==> src/rtl/serial_transceiver_pkg.sv <==
// Shared definitions for the serial transceiver slice.
//   DATA_W  : width of the parallel word that is split into chunks
//   state_e : transmit FSM states (IDLE, SHIFT, DONE)
package serial_transceiver_pkg;

  localparam int DATA_W = 32;

  typedef enum logic [1:0] {
    IDLE  = 2'd0,
    SHIFT = 2'd1,
    DONE  = 2'd2
  } state_e;

endpackage

==> src/rtl/serial_transceiver_if.sv <==
// Bus bundle between a word producer and the serial transceiver.
//   din/sample      : parallel word and its load strobe
//   startTx/clkTx   : transmit request (edge) and transmit tick (level enable)
//   txDone/txBusy   : completion pulse and in-progress flag
//   dout            : chunk currently on the serial output
// master = producer side, slave = transceiver side.
interface serial_transceiver_if #(
  parameter int WIDTH = 4
);
  logic [31:0]      din;
  logic             sample;
  logic             startTx;
  logic             clkTx;
  logic             txDone;
  logic             txBusy;
  logic [WIDTH-1:0] dout;

  modport master (output din, sample, startTx, clkTx, input txDone, txBusy, dout);
  modport slave  (input din, sample, startTx, clkTx, output txDone, txBusy, dout);
endinterface

==> src/rtl/st_shift_reg.sv <==
// Chunk shift register: holds the word being transmitted and presents the
// current chunk on 'chunk'.
//   clk, reset : clock and synchronous active-high reset (clears the word)
//   load       : capture load_data (has priority over shift_en)
//   load_data  : word to transmit
//   shift_en   : advance to the next chunk
//   chunk      : WIDTH-bit chunk currently presented
// Macro SERIAL_TRANSCEIVER_LSB_FIRST_EN selects LSB-first chunk order;
// MSB-first otherwise.
module st_shift_reg
  import serial_transceiver_pkg::*;
#(
  parameter int WIDTH = 4
) (
  input  logic              clk,
  input  logic              reset,
  input  logic              load,
  input  logic [DATA_W-1:0] load_data,
  input  logic              shift_en,
  output logic [WIDTH-1:0]  chunk
);

  logic [DATA_W-1:0] data_q;
  logic [DATA_W-1:0] data_d;

  // The presented chunk always sits at one end of the register, so moving
  // to the next chunk is a plain shift by WIDTH toward that end.
  always_comb begin
    data_d = data_q;
    if (load) begin
      data_d = load_data;
    end else if (shift_en) begin
`ifdef SERIAL_TRANSCEIVER_LSB_FIRST_EN
      data_d = data_q >> WIDTH;
`else
      data_d = data_q << WIDTH;
`endif
    end
  end

  always_ff @(posedge clk) begin
    if (reset) begin
      data_q <= '0;
    end else begin
      data_q <= data_d;
    end
  end

`ifdef SERIAL_TRANSCEIVER_LSB_FIRST_EN
  assign chunk = data_q[WIDTH-1:0];
`else
  assign chunk = data_q[DATA_W-1 -: WIDTH];
`endif

endmodule

==> src/rtl/serial_transceiver.sv <==
// Serial transceiver: stores a 32-bit word and, on a startTx rise, sends it
// as DATA_W/WIDTH chunks on dout, advancing one chunk per clkTx-qualified
// clock edge, then pulses txDone for one cycle.
//   clk, reset : clock and synchronous active-high reset
//   bus        : serial_transceiver_if slave (din, sample, startTx, clkTx,
//                txDone, txBusy, dout)
// Macro SERIAL_TRANSCEIVER_LSB_FIRST_EN selects LSB-first chunk order.
module serial_transceiver
  import serial_transceiver_pkg::*;
#(
  parameter int WIDTH = 4
) (
  input logic                 clk,
  input logic                 reset,
  serial_transceiver_if.slave bus
);

  localparam int         N        = DATA_W / WIDTH;
  localparam logic [5:0] LAST_CNT = 6'(N - 1);

  localparam logic [1:0] ST_IDLE  = IDLE;
  localparam logic [1:0] ST_SHIFT = SHIFT;
  localparam logic [1:0] ST_DONE  = DONE;

  generate
    if (DATA_W % WIDTH != 0) begin : g_width_check
      $error("serial_transceiver: WIDTH must divide 32");
    end
  endgenerate

  logic [1:0]        state_q, state_d;
  logic [5:0]        cnt_q, cnt_d;
  logic [DATA_W-1:0] mem_q, mem_d;
  logic              busy_q, busy_d;
  logic              done_q, done_d;
  logic              start_q;

  logic              start_rise;
  logic              load;
  logic              shift_en;
  logic [DATA_W-1:0] load_data;
  logic [WIDTH-1:0]  chunk;

  assign start_rise = bus.startTx & ~start_q;

  // A start in the same cycle as a sample transmits the fresh din directly.
  // The final tick does not shift, so dout keeps the last chunk afterwards.
  always_comb begin
    state_d   = state_q;
    cnt_d     = cnt_q;
    mem_d     = mem_q;
    busy_d    = busy_q;
    done_d    = done_q;
    load      = 1'b0;
    shift_en  = 1'b0;
    load_data = mem_q;
    case (state_q)
      ST_IDLE: begin
        if (bus.sample) begin
          mem_d = bus.din;
        end
        if (start_rise) begin
          load      = 1'b1;
          load_data = bus.sample ? bus.din : mem_q;
          state_d   = ST_SHIFT;
          busy_d    = 1'b1;
          cnt_d     = '0;
        end
      end
      ST_SHIFT: begin
        if (bus.clkTx) begin
          if (cnt_q < LAST_CNT) begin
            cnt_d    = cnt_q + 6'd1;
            shift_en = 1'b1;
          end else begin
            state_d = ST_DONE;
            busy_d  = 1'b0;
            done_d  = 1'b1;
          end
        end
      end
      ST_DONE: begin
        state_d = ST_IDLE;
        done_d  = 1'b0;
      end
      default: begin
        state_d = ST_IDLE;
        busy_d  = 1'b0;
        done_d  = 1'b0;
      end
    endcase
  end

  // The startTx history updates in every state, so a rise during SHIFT or
  // DONE is consumed there instead of being seen later in IDLE.
  always_ff @(posedge clk) begin
    if (reset) begin
      state_q <= ST_IDLE;
      cnt_q   <= '0;
      mem_q   <= '0;
      busy_q  <= 1'b0;
      done_q  <= 1'b0;
      start_q <= 1'b0;
    end else begin
      state_q <= state_d;
      cnt_q   <= cnt_d;
      mem_q   <= mem_d;
      busy_q  <= busy_d;
      done_q  <= done_d;
      start_q <= bus.startTx;
    end
  end

  st_shift_reg #(
    .WIDTH(WIDTH)
  ) u_shift_reg (
    .clk      (clk),
    .reset    (reset),
    .load     (load),
    .load_data(load_data),
    .shift_en (shift_en),
    .chunk    (chunk)
  );

  assign bus.dout   = chunk;
  assign bus.txBusy = busy_q;
  assign bus.txDone = done_q;

endmodule

==> src/flat_wrapper.sv <==
// flat-port wrapper written by rule: the top's interface ports become plain ports
module serial_transceiver_flat import serial_transceiver_pkg::*;
#(
  parameter int WIDTH = 4
)
  (clk, reset, bus_din, bus_sample, bus_startTx, bus_clkTx, bus_txDone, bus_txBusy, bus_dout);
  serial_transceiver_if #(.WIDTH(WIDTH)) bus_i ();
  input logic clk;
  input logic reset;
  input wire logic [$bits(bus_i.din)-1:0] bus_din;
  input wire logic [$bits(bus_i.sample)-1:0] bus_sample;
  input wire logic [$bits(bus_i.startTx)-1:0] bus_startTx;
  input wire logic [$bits(bus_i.clkTx)-1:0] bus_clkTx;
  output wire logic [$bits(bus_i.txDone)-1:0] bus_txDone;
  output wire logic [$bits(bus_i.txBusy)-1:0] bus_txBusy;
  output wire logic [$bits(bus_i.dout)-1:0] bus_dout;
  assign bus_i.din = bus_din;
  assign bus_i.sample = bus_sample;
  assign bus_i.startTx = bus_startTx;
  assign bus_i.clkTx = bus_clkTx;
  assign bus_txDone = bus_i.txDone;
  assign bus_txBusy = bus_i.txBusy;
  assign bus_dout = bus_i.dout;
  serial_transceiver #(.WIDTH(WIDTH)) u_core (.clk(clk), .reset(reset), .bus(bus_i));
endmodule
==> config.mk <==
export PLATFORM = asap7
export DESIGN_NAME = serial_transceiver_flat
export DESIGN_NICKNAME = d
export VERILOG_FILES = /design/src/rtl/serial_transceiver_pkg.sv /design/src/rtl/serial_transceiver_if.sv /design/src/rtl/st_shift_reg.sv /design/src/rtl/serial_transceiver.sv /design/src/flat_wrapper.sv
export SDC_FILE = /design/constraint.sdc
export NUM_CORES = 1
export LEC_CHECK = 0
export BUFFER_PORTS_ARGS = -buffer_cell BUFx2_ASAP7_75t_R
export CORE_UTILIZATION = 30
export CORNER = TC
export CTS_CLUSTER_SIZE = 14
export DETAILED_ROUTE_END_ITERATION = 10
export GPL_TIMING_DRIVEN = 0
export PLACE_DENSITY = 0.49
export SYNTH_ARGS = -nofsm -noshare
export SYNTH_HDL_FRONTEND = slang
export SYNTH_SLANG_ARGS = --single-unit
==> constraint.sdc <==
# times in ps, capacitances in fF
create_clock -name clk -period 450 [get_ports clk]
set_clock_uncertainty 10 [all_clocks]
set_input_delay 90 -clock clk [delete_from_list [all_inputs] [get_ports clk]]
set_output_delay 90 -clock clk [all_outputs]
set_load 1 [all_outputs]
# Word-level counts from Yosys, hierarchy flattened
# Index checks and enable logic that the tools add are counted.
[classes]
bitwise_logic = 4
add_sub_neg = 1
muxes = 25
order_cmp = 1
n_eq_ne = 6
n_reduce_logical = 7
[op_table]
columns = ["op", "count"]
rows = [
  ["$mux 32", 5],
  ["$mux 6", 3],
  ["$pmux 6 s2", 1],
  ["$mux 1", 10],
  ["$reduce_and 4->1", 2],
  ["$add 6x1->6 const B", 1],
  ["$lt 6x3->1 const B", 1],
  ["$mux 2", 3],
  ["$reduce_and 3->1", 2],
  ["$ne 2x1->1 const B", 2],
  ["$ne 2x2->1 const B", 2],
  ["$pmux 2 s2", 1],
  ["$reduce_bool 2->1", 2],
  ["$not 1->1", 3],
  ["$pmux 1 s3", 1],
  ["$eq 2x1->1 const B", 1],
  ["$eq 2x2->1 const B", 1],
  ["$logic_not 2->1", 1],
  ["$pmux 1 s2", 1],
  ["$and 1x1->1", 1],
]
[totals]
register_bits = 75
output_inout_bits = 6
elab_cells = 51

# Longest topological paths before layout
# Gate-level depths: netlist of run 1.
[logic_depth]
word_depth = 6
ltp_mapped = 6
mapped_depth_nobuf = 4

# Modules after synthesis
# Synthesis of run 1 repeated with hierarchy kept, for this count alone.
[hier_totals]
hier_cells = 421
area_unflattened_um2 = 56.775
[modules_own_cells]
columns = ["mod", "seq_area_each_um2", "cells_per_inst", "n_inst", "area_each_um2"]
rows = [
  ["serial_transceiver", 12.539, 238, 1, 32.236],
  ["st_shift_reg", 9.331, 183, 1, 24.538],
]

# Worst setup path before layout of run 1
# OpenSTA, ideal clock, no wires.
[synth_timing]
path_kind = "input-to-reg"
startpoint = "input port bus_startTx"
endpoint = "register u_core.u_shift_reg.data_q[18]"
slack_ps = 174.4
stages = 5
t_required_ps = 422.6
arrival_ps = 248.2
setup_time_ps = 17.4
cell_sequence = "AND4x2 AO31x2 AND2x4 BUFx6f AO21x2"
[synth_via]
elab_chain_len = 4
elab_cells_between_ends = 7
classes_between = "mux: 5; bitwise: 1; reduce/logical: 1"
[synth_lines]
columns = ["element", "line", "text"]
rows = [
  ["from (decl)", "flat_wrapper.sv:12", "input wire logic [$bits(bus_i.startTx)-1:0] bus_startTx;"],
  ["$and 1x1->1 (*)", "serial_transceiver.sv:44", "assign start_rise = bus.startTx & ~start_q;"],
  ["$mux 32 or $mux 1 (tied branches)", "serial_transceiver.sv:62", "if (start_rise) begin"],
  ["$mux 32 or $mux 1 (tied branches)", "serial_transceiver.sv:57", "case (state_q)"],
  ["$mux 32 or $reduce_bool 2->1 (tied branches)", "--", ""],
  ["to (signal assigned)", "st_shift_reg.sv:45", "data_q <= data_d;"],
  ["to (decl)", "st_shift_reg.sv:23", "logic [DATA_W-1:0] data_q;"],
]
# Mark *: on every way between the ends. The rest lies on a longest branch, timed or not.
# A chain may end at the register's enable or synchronous reset.

# Worst setup path in the final report of run 1
[layout_timing]
startpoint = "register u_core.state_q[0]"
endpoint = "register u_core.u_shift_reg.data_q[15]"
[layout_via]
elab_chain_len = 3
elab_cells_between_ends = 7
classes_between = "eq/ne: 1; mux: 4; reduce/logical: 2"
[layout_lines]
columns = ["element", "line", "text"]
rows = [
  ["from (decl)", "serial_transceiver.sv:31", "logic [1:0] state_q, state_d;"],
  ["from (signal assigned)", "serial_transceiver.sv:105", "state_q <= state_d;"],
  ["$eq 2x1->1 or $logic_not 2->1 (tied branches)", "serial_transceiver.sv:57", ""],
  ["$mux 1 or $mux 32 (tied branches)", "serial_transceiver.sv:57", ""],
  ["$reduce_bool 2->1 (no source line) or $mux 32 (tied branches)", "--", ""],
]
# Parallel ways exist; a longest one is shown, timed or not.

==> metrics.txt, run 1 <==
CORE AREA=185 sq um; Worst-Skew Late Latency=64 ps; num ports=43; drt pass-1 iters=3; Detailed Route Iter0 Violations=97; Initial Util=30.8%; H-tree Lvls=3; Achievable Freq=3560 MHz; YS warnings=1; drt drc=0; routed wl M4=44 um; row cnt=50; die area=249 sq um; switching share of total power=28.3%; clock root buffer=BUFx4; Wirelength per Cell=2.16 um; top_reg_cell synth=DFFHQNx1; # diodes=0; Synth top cells by count=DFFHQNx1 (75), OA211x2 (60), NAND2x1 (49); Die W=15.8 um; GRT Max-Usage Layer=M2; family with the most delay on the worst path=simple AND/OR/NAND/NOR gates; Post-CTS Repair Setup Buffers=0; Arrival @ worst endpoint=323 ps; # setup viols final=0; post-synthesis compound-gate area fraction=35.7%; Synth async-reset ratio=0%; outcome=finished clean; RSZ-0062 raised after global routing=no; combinational share of power=21.0%; crit path time final=281 ps; Post-CTS Resized=0; critical path class=reg2reg; Pleak=0.0518 uW; Worst Max-Slew Pin Slew=61.9 ps; M2 wire length=547 um; Num CTS Buffers=9; Fin. Hold Viols=0; routed wire length=1240 um; final setup TNS=0 ps; Critical Path RT=492 ps; Die Ht=15.8 um; Clock Path Buffers=2; Nets=504; CP Launch Type=flop; Cell Chain, Critical Path=AND4x2, AO31x2, AND2x4, BUFx6f, AO21x2; main combinational cell family by area after synthesis=compound AO/OA/AOI/OAI gates; PortBufs=41; TritonCTS Sinks=75; vias in the first global route=3793; Crit path buffers/inverters=1; GR Layer Usage M2=14.7%; Routed Antenna Nets=0; DP HPWL=897 um; most common cell in the synthesized netlist=DFFHQNx1; Syn Inst Count=415; Simple-Gate Fraction of Synth Area=16.9%; Area growth, synth to finish=13.5%; crit-path max FO=10; clock share of power=29.7%; Clk pin slew, worst setup/hold paths=23 ps; Cell Pwr Density=7200 nW/um^2; share of the synthesized area in the top cell type=38.4%; GRT Residual Overflow=0; top post-synthesis cells by area=DFFHQNx1 (38%), AOI211x1 (13%), OA211x2 (12%), NAND2x1 (7.5%), AO21x1 (4.3%); FILL cells=916; post-synthesis xor/xnor area fraction=0%; mapped cell area=57.0 sq um; post-synthesis sequential area ratio=38.4%; FF+latch count, synth=75; M3 usage=12.0%; Slowest cell on crit path=DFFHQNx1; mean post-synth cell area=0.137 sq um; first-pass GRT wire length=1950 um; crit end category=flop; Hold/Removal Path Class=in2reg; Synth cell types=31; Int Power=334 uW; sw power=132 uW; peak supply drop=1.30 mV; Worst path max stage delay=75 ps; CTS tree=built; Final Util=34.9%; Mapped Nets=452; Max-Cap Viols=0; Flop pwr share=49.2%; largest area contributor in the netlist=DFFHQNx1; total global-route track usage=6.28%; Final Max Tran Viols=0; total number of vias=3925; max_slew headroom=80.7%; share of post-route cells with drive strength above 1=43.2%; largest net degree at the start of global routing=13; Final period util=62.5%; post-synthesis adder-cell area fraction=0%; M3 wire length=594 um; vias per cell=6.86; cts hold-fix bufs=0; M4 Track Usage GR=1.51%; Placer Congestion=0.526
## per-layer routing
metal / vias up / share of wire (%)
M1: 1572 / -
M2: 2187 / 44
M3: 125 / 48
M4: 41 / 3.6
M5: 0 / 4.0
M6: 0 / 0
M7: - / 0
## power by group through the flow
| stage | combinational (uW) | sequential [uW] | clock [uW] |
|---|---|---|---|
| floorplan | 80.0 | 236 | 0 |
| global placement | 97.9 | 237 | 0 |
| detailed placement | 98.3 | 238 | 0 |
| CTS | 98.8 | 229 | 141 |
| global route | 104 | 230 | 147 |
| finish | 98.0 | 229 | 139 |
## kinds of logic after synthesis
logic type	Yosys count
simple gates	107
compound gates	160
buf+inv	73
flops	75
## path summary, 6_finish.rpt
kind | startpoint | endpoint | slack (ps) | cells past startpoint
worst min-delay path | bus_startTx | u_core.start_q | 38 | 2
worst min register to register | u_core.cnt_q[2] | u_core.cnt_q[2] | 42 | 1
worst max register to register | u_core.state_q[0] | u_core.u_shift_reg.data_q[15] | 169 | 5
worst max-delay path | u_core.state_q[0] | u_core.u_shift_reg.data_q[15] | 169 | 5
## state kept, by name (all words and copies together) (netlist names)
signal and cells:
u_core.cnt_q 6, u_core.bus.txDone 1, u_core.start_q 1, u_core.u_shift_reg.data_q 32, u_core.bus.txBusy 1, u_core.state_q 2, u_core.mem_q 32
## layout make-up
class | count | area, sq um | area share [%]
well taps | 100 | 2.92 | 4.51
flip-flops and latches | 75 | 21.9 | 33.8
plain buffers | 44 | 3.83 | 5.93
multi-input cells | 267 | 30.0 | 46.4
clock inverters | 2 | 0.175 | 0.271
clock buffers | 14 | 1.63 | 2.52
inverters | 29 | 1.27 | 1.96
repair buffers | 41 | 2.99 | 4.62
## per-stage QoR
step	hold WS, ps	setup slack (ps)	area [sq um]	cells	total power, uW
2_1_floorplan	40.3	174	57.0	415	316
3_3_place_gp	41.7	138	62.9	556	335
3_5_place_dp	42.8	138	62.9	556	336
4_1_cts	35.8	170	64.7	572	469
5_1_grt	33.5	162	64.7	572	481
6_report	38.1	169	64.7	572	466
## cells in the final DEF, fill, tap and decap left out, drive strengths merged
| master | instances |
|---|---|
| AND3 | 1 |
| AND2 | 3 |
| BUF | 99 |
| OR2 | 16 |
| AND5 | 1 |
| INV | 31 |
| AO32 | 5 |
| NAND2 | 50 |
| OR4 | 1 |
| AO21 | 48 |
| AOI221 | 1 |
| OAI22 | 1 |
| AOI21 | 1 |
| AO31 | 1 |
| NAND3 | 1 |
| AND4 | 2 |
| NOR2 | 27 |
| AO211 | 1 |
| OR3 | 5 |
| AOI211 | 42 |
| DFFHQN | 75 |
| OA211 | 60 |
No activity file was read; power rests on OpenSTA's default activity.
==> run 2: changes to the inputs <==
==> constraint.sdc (replaced) <==
# times in ps, capacitances in fF
create_clock -name clk -period 265 [get_ports clk]
set_clock_uncertainty 10 [all_clocks]
set_input_delay 53 -clock clk [delete_from_list [all_inputs] [get_ports clk]]
set_output_delay 53 -clock clk [all_outputs]
set_load 1 [all_outputs]
==> metrics.txt, run 2 (same netlist as run 1, synthesis figures left out) <==
outcome=finished with violations; failing checks=setup timing; fin area=65.3 sq um; Routed Antenna Nets=0; vias in the first global route=3819; Arrival @ worst endpoint=310 ps; routed wire length=1240 um; biggest regs=u_core.mem_q (32), u_core.u_shift_reg.data_q (32), u_core.cnt_q (6); die area=249 sq um; share of post-route cells with drive strength above 1=43.9%; row cnt=50; drt drc=0; drt pass-1 iters=3; Num CTS Buffers=9; Hold/Removal Path Class=in2reg; Wirelength per Cell=2.15 um; TritonCTS Sinks=75; clock root buffer=BUFx4; crit end category=flop; commonest non-fill, non-tap cell in the layout=DFFHQNx1; num ports=43; Die W=15.8 um; CTS tree=built; largest net degree at the start of global routing=13; Final Max Tran Viols=0; area of placed instances=62.9 sq um; Pwr Total=796 uW; PortBufs=41; crit path time final=267 ps; first-pass GRT wire length=1950 um; crit-path max FO=10; total number of vias=3932; critical path class=reg2reg; peak supply drop=2.23 mV; GRT Residual Overflow=0; Worst-Skew Late Latency=65 ps; Fin. Hold Viols=0; Max-Cap Viols=0; Critical Path RT=308 ps; DP HPWL=897 um; H-tree Lvls=3; commonest non-fill, non-tap cells in the layout=DFFHQNx1 (75), BUFx2 (71), OA211x2 (60), NAND2x1 (49), AOI211x1 (42); # setup viols final=21; Cell Pwr Density=12200 nW/um^2; Clock Path Buffers=2; RSZ-0062 raised after global routing=yes; Worst Max-Slew Pin Slew=62.5 ps; CP Launch Type=flop; Final period util=101%; Die Ht=15.8 um; Nets=510; Pleak=0.0529 uW; vias per cell=6.80; PnR worst setup slack=-2.48 ps; Area growth, synth to finish=14.6%; Clk pin slew, worst setup/hold paths=26 ps; CORE AREA=185 sq um; total global-route track usage=6.29%; Detailed Route Iter0 Violations=96; Placer Congestion=0.526; max_slew headroom=80.5%; Initial Util=30.8%; Achievable Freq=3740 MHz; # diodes=0
run 2: cell types whose count changed in the layout (fill, tap and decap cells not counted):
cell / delta
BUFx6f: +1
BUFx3: +10
BUFx2: -4
BUFx4f: -1
run 2: report_power, final:
group | leakage [uW] | switching, uW | internal, uW
Combinational | 0.0339 | 84.2 | 86.5
Clock | 0.00223 | 122 | 114
Sequential | 0.0168 | 19.1 | 370
Total | 0.0529 | 225 | 570
run 2: metrics by stage:
stage	std cells	hold slack [ps]	setup slack, ps	util (%)	setup TNS, ps
detailed placement	556	42.8	-15.0	34.0	-329
global placement	556	41.7	-14.8	34.0	-332
CTS	577	7.13	-3.88	35.2	-70.6
global route	578	3.53	-9.06	35.3	-207
floorplan	415	40.3	7.82	-	0
finish	578	8.79	-2.48	35.3	-31.8
run 2: timing repair:
action / CTS / global route
endpoints found under the hold margin: 1 / 0
cloned: 0 / 0
hold buffers: 1 / 0
endpoints found under the setup margin: 32 / 33
pin swaps: 2 / 3
gates resized for setup: 3 / 2
setup buffers: 5 / 1
run 2: metal layers:
| metal | wire length (um) | vias up | GRT usage [%] |
|---|---|---|---|
| M1 | - | 1584 | - |
| M6 | 0 | 0 | 0 |
| M4 | 45 | 40 | 1.54 |
| M2 | 551 | 2179 | 14.8 |
| M5 | 50 | 0 | 2.46 |
| M3 | 593 | 129 | 12.0 |
| M7 | 0 | - | 0 |
run 2: critical path: stages, from the launching register on:
cell and delay, ps:
DFFHQNx1 71, AND4x2 55, AO31x2 47, AND2x4 28
BUFx6f 22, AO21x2 21
run 2: area by class of cell:
class | instances | area (sq um)
repair buffers | 48 | 3.59
multi-input cells | 267 | 30.0
well taps | 100 | 2.92
flip-flops and latches | 75 | 21.9
plain buffers | 43 | 3.85
clock buffers | 14 | 1.63
inverters | 29 | 1.27
fillers | 910 | 120
clock inverters | 2 | 0.175
run 2: path summary, 6_finish.rpt:
check | start | endpoint | slack [ps] | cells past startpoint
worst max-delay path | u_core.state_q[1] | u_core.u_shift_reg.data_q[16] | -2 | 5
worst min-delay path | bus_din[26] | u_core.mem_q[26] | 9 | 2
worst max register to register | u_core.state_q[1] | u_core.u_shift_reg.data_q[16] | -2 | 5
worst min register to register | u_core.cnt_q[2] | u_core.cnt_q[2] | 42 | 1
==> run 3: changes to the inputs <==
--- a/config.mk
+++ b/config.mk
@@ -5,7 +5,7 @@
 export SDC_FILE = /design/constraint.sdc
 export NUM_CORES = 1
 export LEC_CHECK = 0
-export BUFFER_PORTS_ARGS = -buffer_cell BUFx2_ASAP7_75t_R
+export BUFFER_PORTS_ARGS = -buffer_cell BUFx4_ASAP7_75t_R
 export CORE_UTILIZATION = 30
 export CORNER = TC
 export CTS_CLUSTER_SIZE = 14
==> metrics.txt, run 3 (same netlist as run 1, synthesis figures left out) <==
outcome=finished clean; Hold WS=12.0 ps; Worst setup startpoint=u_core.state_q[0]; RR Endpoint=u_core.u_shift_reg.data_q[7]; Die W=15.8 um; # setup viols final=0; Num CTS Buffers=9; vias per cell=6.82; DP HPWL=909 um; Initial Util=30.8%; row cnt=50; num ports=43; Clock Path Buffers=2; total global-route track usage=6.31%; clock root buffer=BUFx4; Min-Delay Path Depth=2; Pleak=0.0567 uW; vias in the first global route=3838; TritonCTS Sinks=75; CP Launch Type=flop; FILL cells=914; Place WS=-16.6 ps; Worst-Skew Late Latency=67 ps; Worst Max-Slew Pin Slew=62.1 ps; Cell Pwr Density=12400 nW/um^2; Max-Cap Viols=0; commonest non-fill, non-tap cell in the layout=DFFHQNx1; PnR worst setup slack=6.76 ps; Detailed Route Iter0 Violations=71; worst r2r path cells=5; # diodes=0; Pwr Total=838 uW; GRT Residual Overflow=0; largest net degree at the start of global routing=14; reg2reg start=u_core.state_q[0]; drt drc=0; Final Max Tran Viols=0; die area=249 sq um; drt pass-1 iters=3; hold path startpoint=bus_din[28]; Die Ht=15.8 um; Final period util=97.4%; Achievable Freq=3870 MHz; Arrival @ worst endpoint=302 ps; CORE AREA=185 sq um; Final Util=36.3%; crit path time final=258 ps; Wirelength per Cell=2.18 um; Area growth, synth to finish=18.1%; routed wire length=1270 um; H-tree Lvls=3; crit-path max FO=10; biggest regs=u_core.mem_q (32), u_core.u_shift_reg.data_q (32), u_core.cnt_q (6); Nets=512; Critical Path RT=308 ps; share of post-route cells with drive strength above 1=44.4%; Clk pin slew, worst setup/hold paths=30 ps; CTS tree=built; crit end category=flop; RSZ-0062 raised after global routing=yes; hold path endpoint=u_core.mem_q[28]; critical path class=reg2reg; Placer Congestion=0.529; peak supply drop=3.16 mV; Fin. Hold Viols=0; Hold/Removal Path Class=in2reg; first-pass GRT wire length=1940 um; total number of vias=3954; commonest non-fill, non-tap cells in the layout=DFFHQNx1 (75), OA211x2 (60), BUFx4 (52), NAND2x1 (49), AOI211x1 (42); max_slew headroom=80.6%; PortBufs=41; FF-to-FF setup slack=7 ps; Routed Antenna Nets=0
## run 3: cell types whose count changed in the layout (fill, tap and decap cells not counted)
cell    previous run  this run
OR3x2              0         1
BUFx4f             2         1
INVx3              1         3
BUFx6f             5        10
BUFx24             0         1
BUFx2             71        27
BUFx4             11        52
OR3x1              5         4
BUFx3             13        11
## run 3: critical path: stages, from the launching register on
cell	delay [ps]
DFFHQNx1	69
AND4x2	49
AO31x2	45
AND2x4	28
BUFx6f	22
AO21x2	21
## run 3: worst max path at each step
| stage | to | slack, ps |
|---|---|---|
| after floorplan | u_core.u_shift_reg.data_q[18] | 8 |
| after detailed placement | u_core.u_shift_reg.data_q[8] | -17 |
| after global placement | u_core.u_shift_reg.data_q[15] | -15 |
| after global routing | u_core.u_shift_reg.data_q[5] | -2 |
| final | u_core.u_shift_reg.data_q[7] | 7 |
| after CTS | u_core.u_shift_reg.data_q[16] | 0.9 |
## run 3: stage by stage
| stage | instance area, sq um | std cells | TNS [ps] |
|---|---|---|---|
| after floorplan | 57.0 | 415 | 0 |
| after global placement | 64.1 | 556 | -374 |
| after detailed placement | 64.1 | 556 | -401 |
| after CTS | 66.8 | 578 | 0 |
| after global routing | 67.3 | 580 | -5.02 |
| final | 67.3 | 580 | 0 |
## run 3: layout make-up
| cell class | instances | area [sq um] | share of cell area [%] |
|---|---|---|---|
| multi-input cells | 267 | 30.0 | 44.6 |
| flip-flops and latches | 75 | 21.9 | 32.5 |
| repair buffers | 50 | 5.07 | 7.54 |
| plain buffers | 43 | 4.08 | 6.07 |
| well taps | 100 | 2.92 | 4.33 |
| clock buffers | 12 | 1.76 | 2.62 |
| inverters | 29 | 1.27 | 1.88 |
| clock inverters | 4 | 0.321 | 0.477 |
## run 3: report_power, final
part / internal, uW / switching [uW]
sequential: 370 / 19.2
clock: 137 / 130
combinational: 96.4 / 85.1
total: 603 / 235
## run 3: repair_timing
action	4_1_cts	5_1_grt
pin swaps	2	3
gates resized for setup	4	10
setup buffers	6	2
hold buffers	0	1
gates cloned	0	0
hold endpoints to repair	0	1
setup endpoints to repair	37	27
## run 3: routing by layer
layer / routed length [um] / share of wire [%] / vias to the layer above / global-route usage [%]
M7: 0 / 0 / - / 0
M6: 0 / 0 / 0 / 0
M5: 50 / 3.9 / 0 / 2.54
M4: 58 / 4.6 / 44 / 1.40
M3: 611 / 48 / 153 / 12.4
M2: 544 / 43 / 2169 / 14.5
M1: - / - / 1588 / -
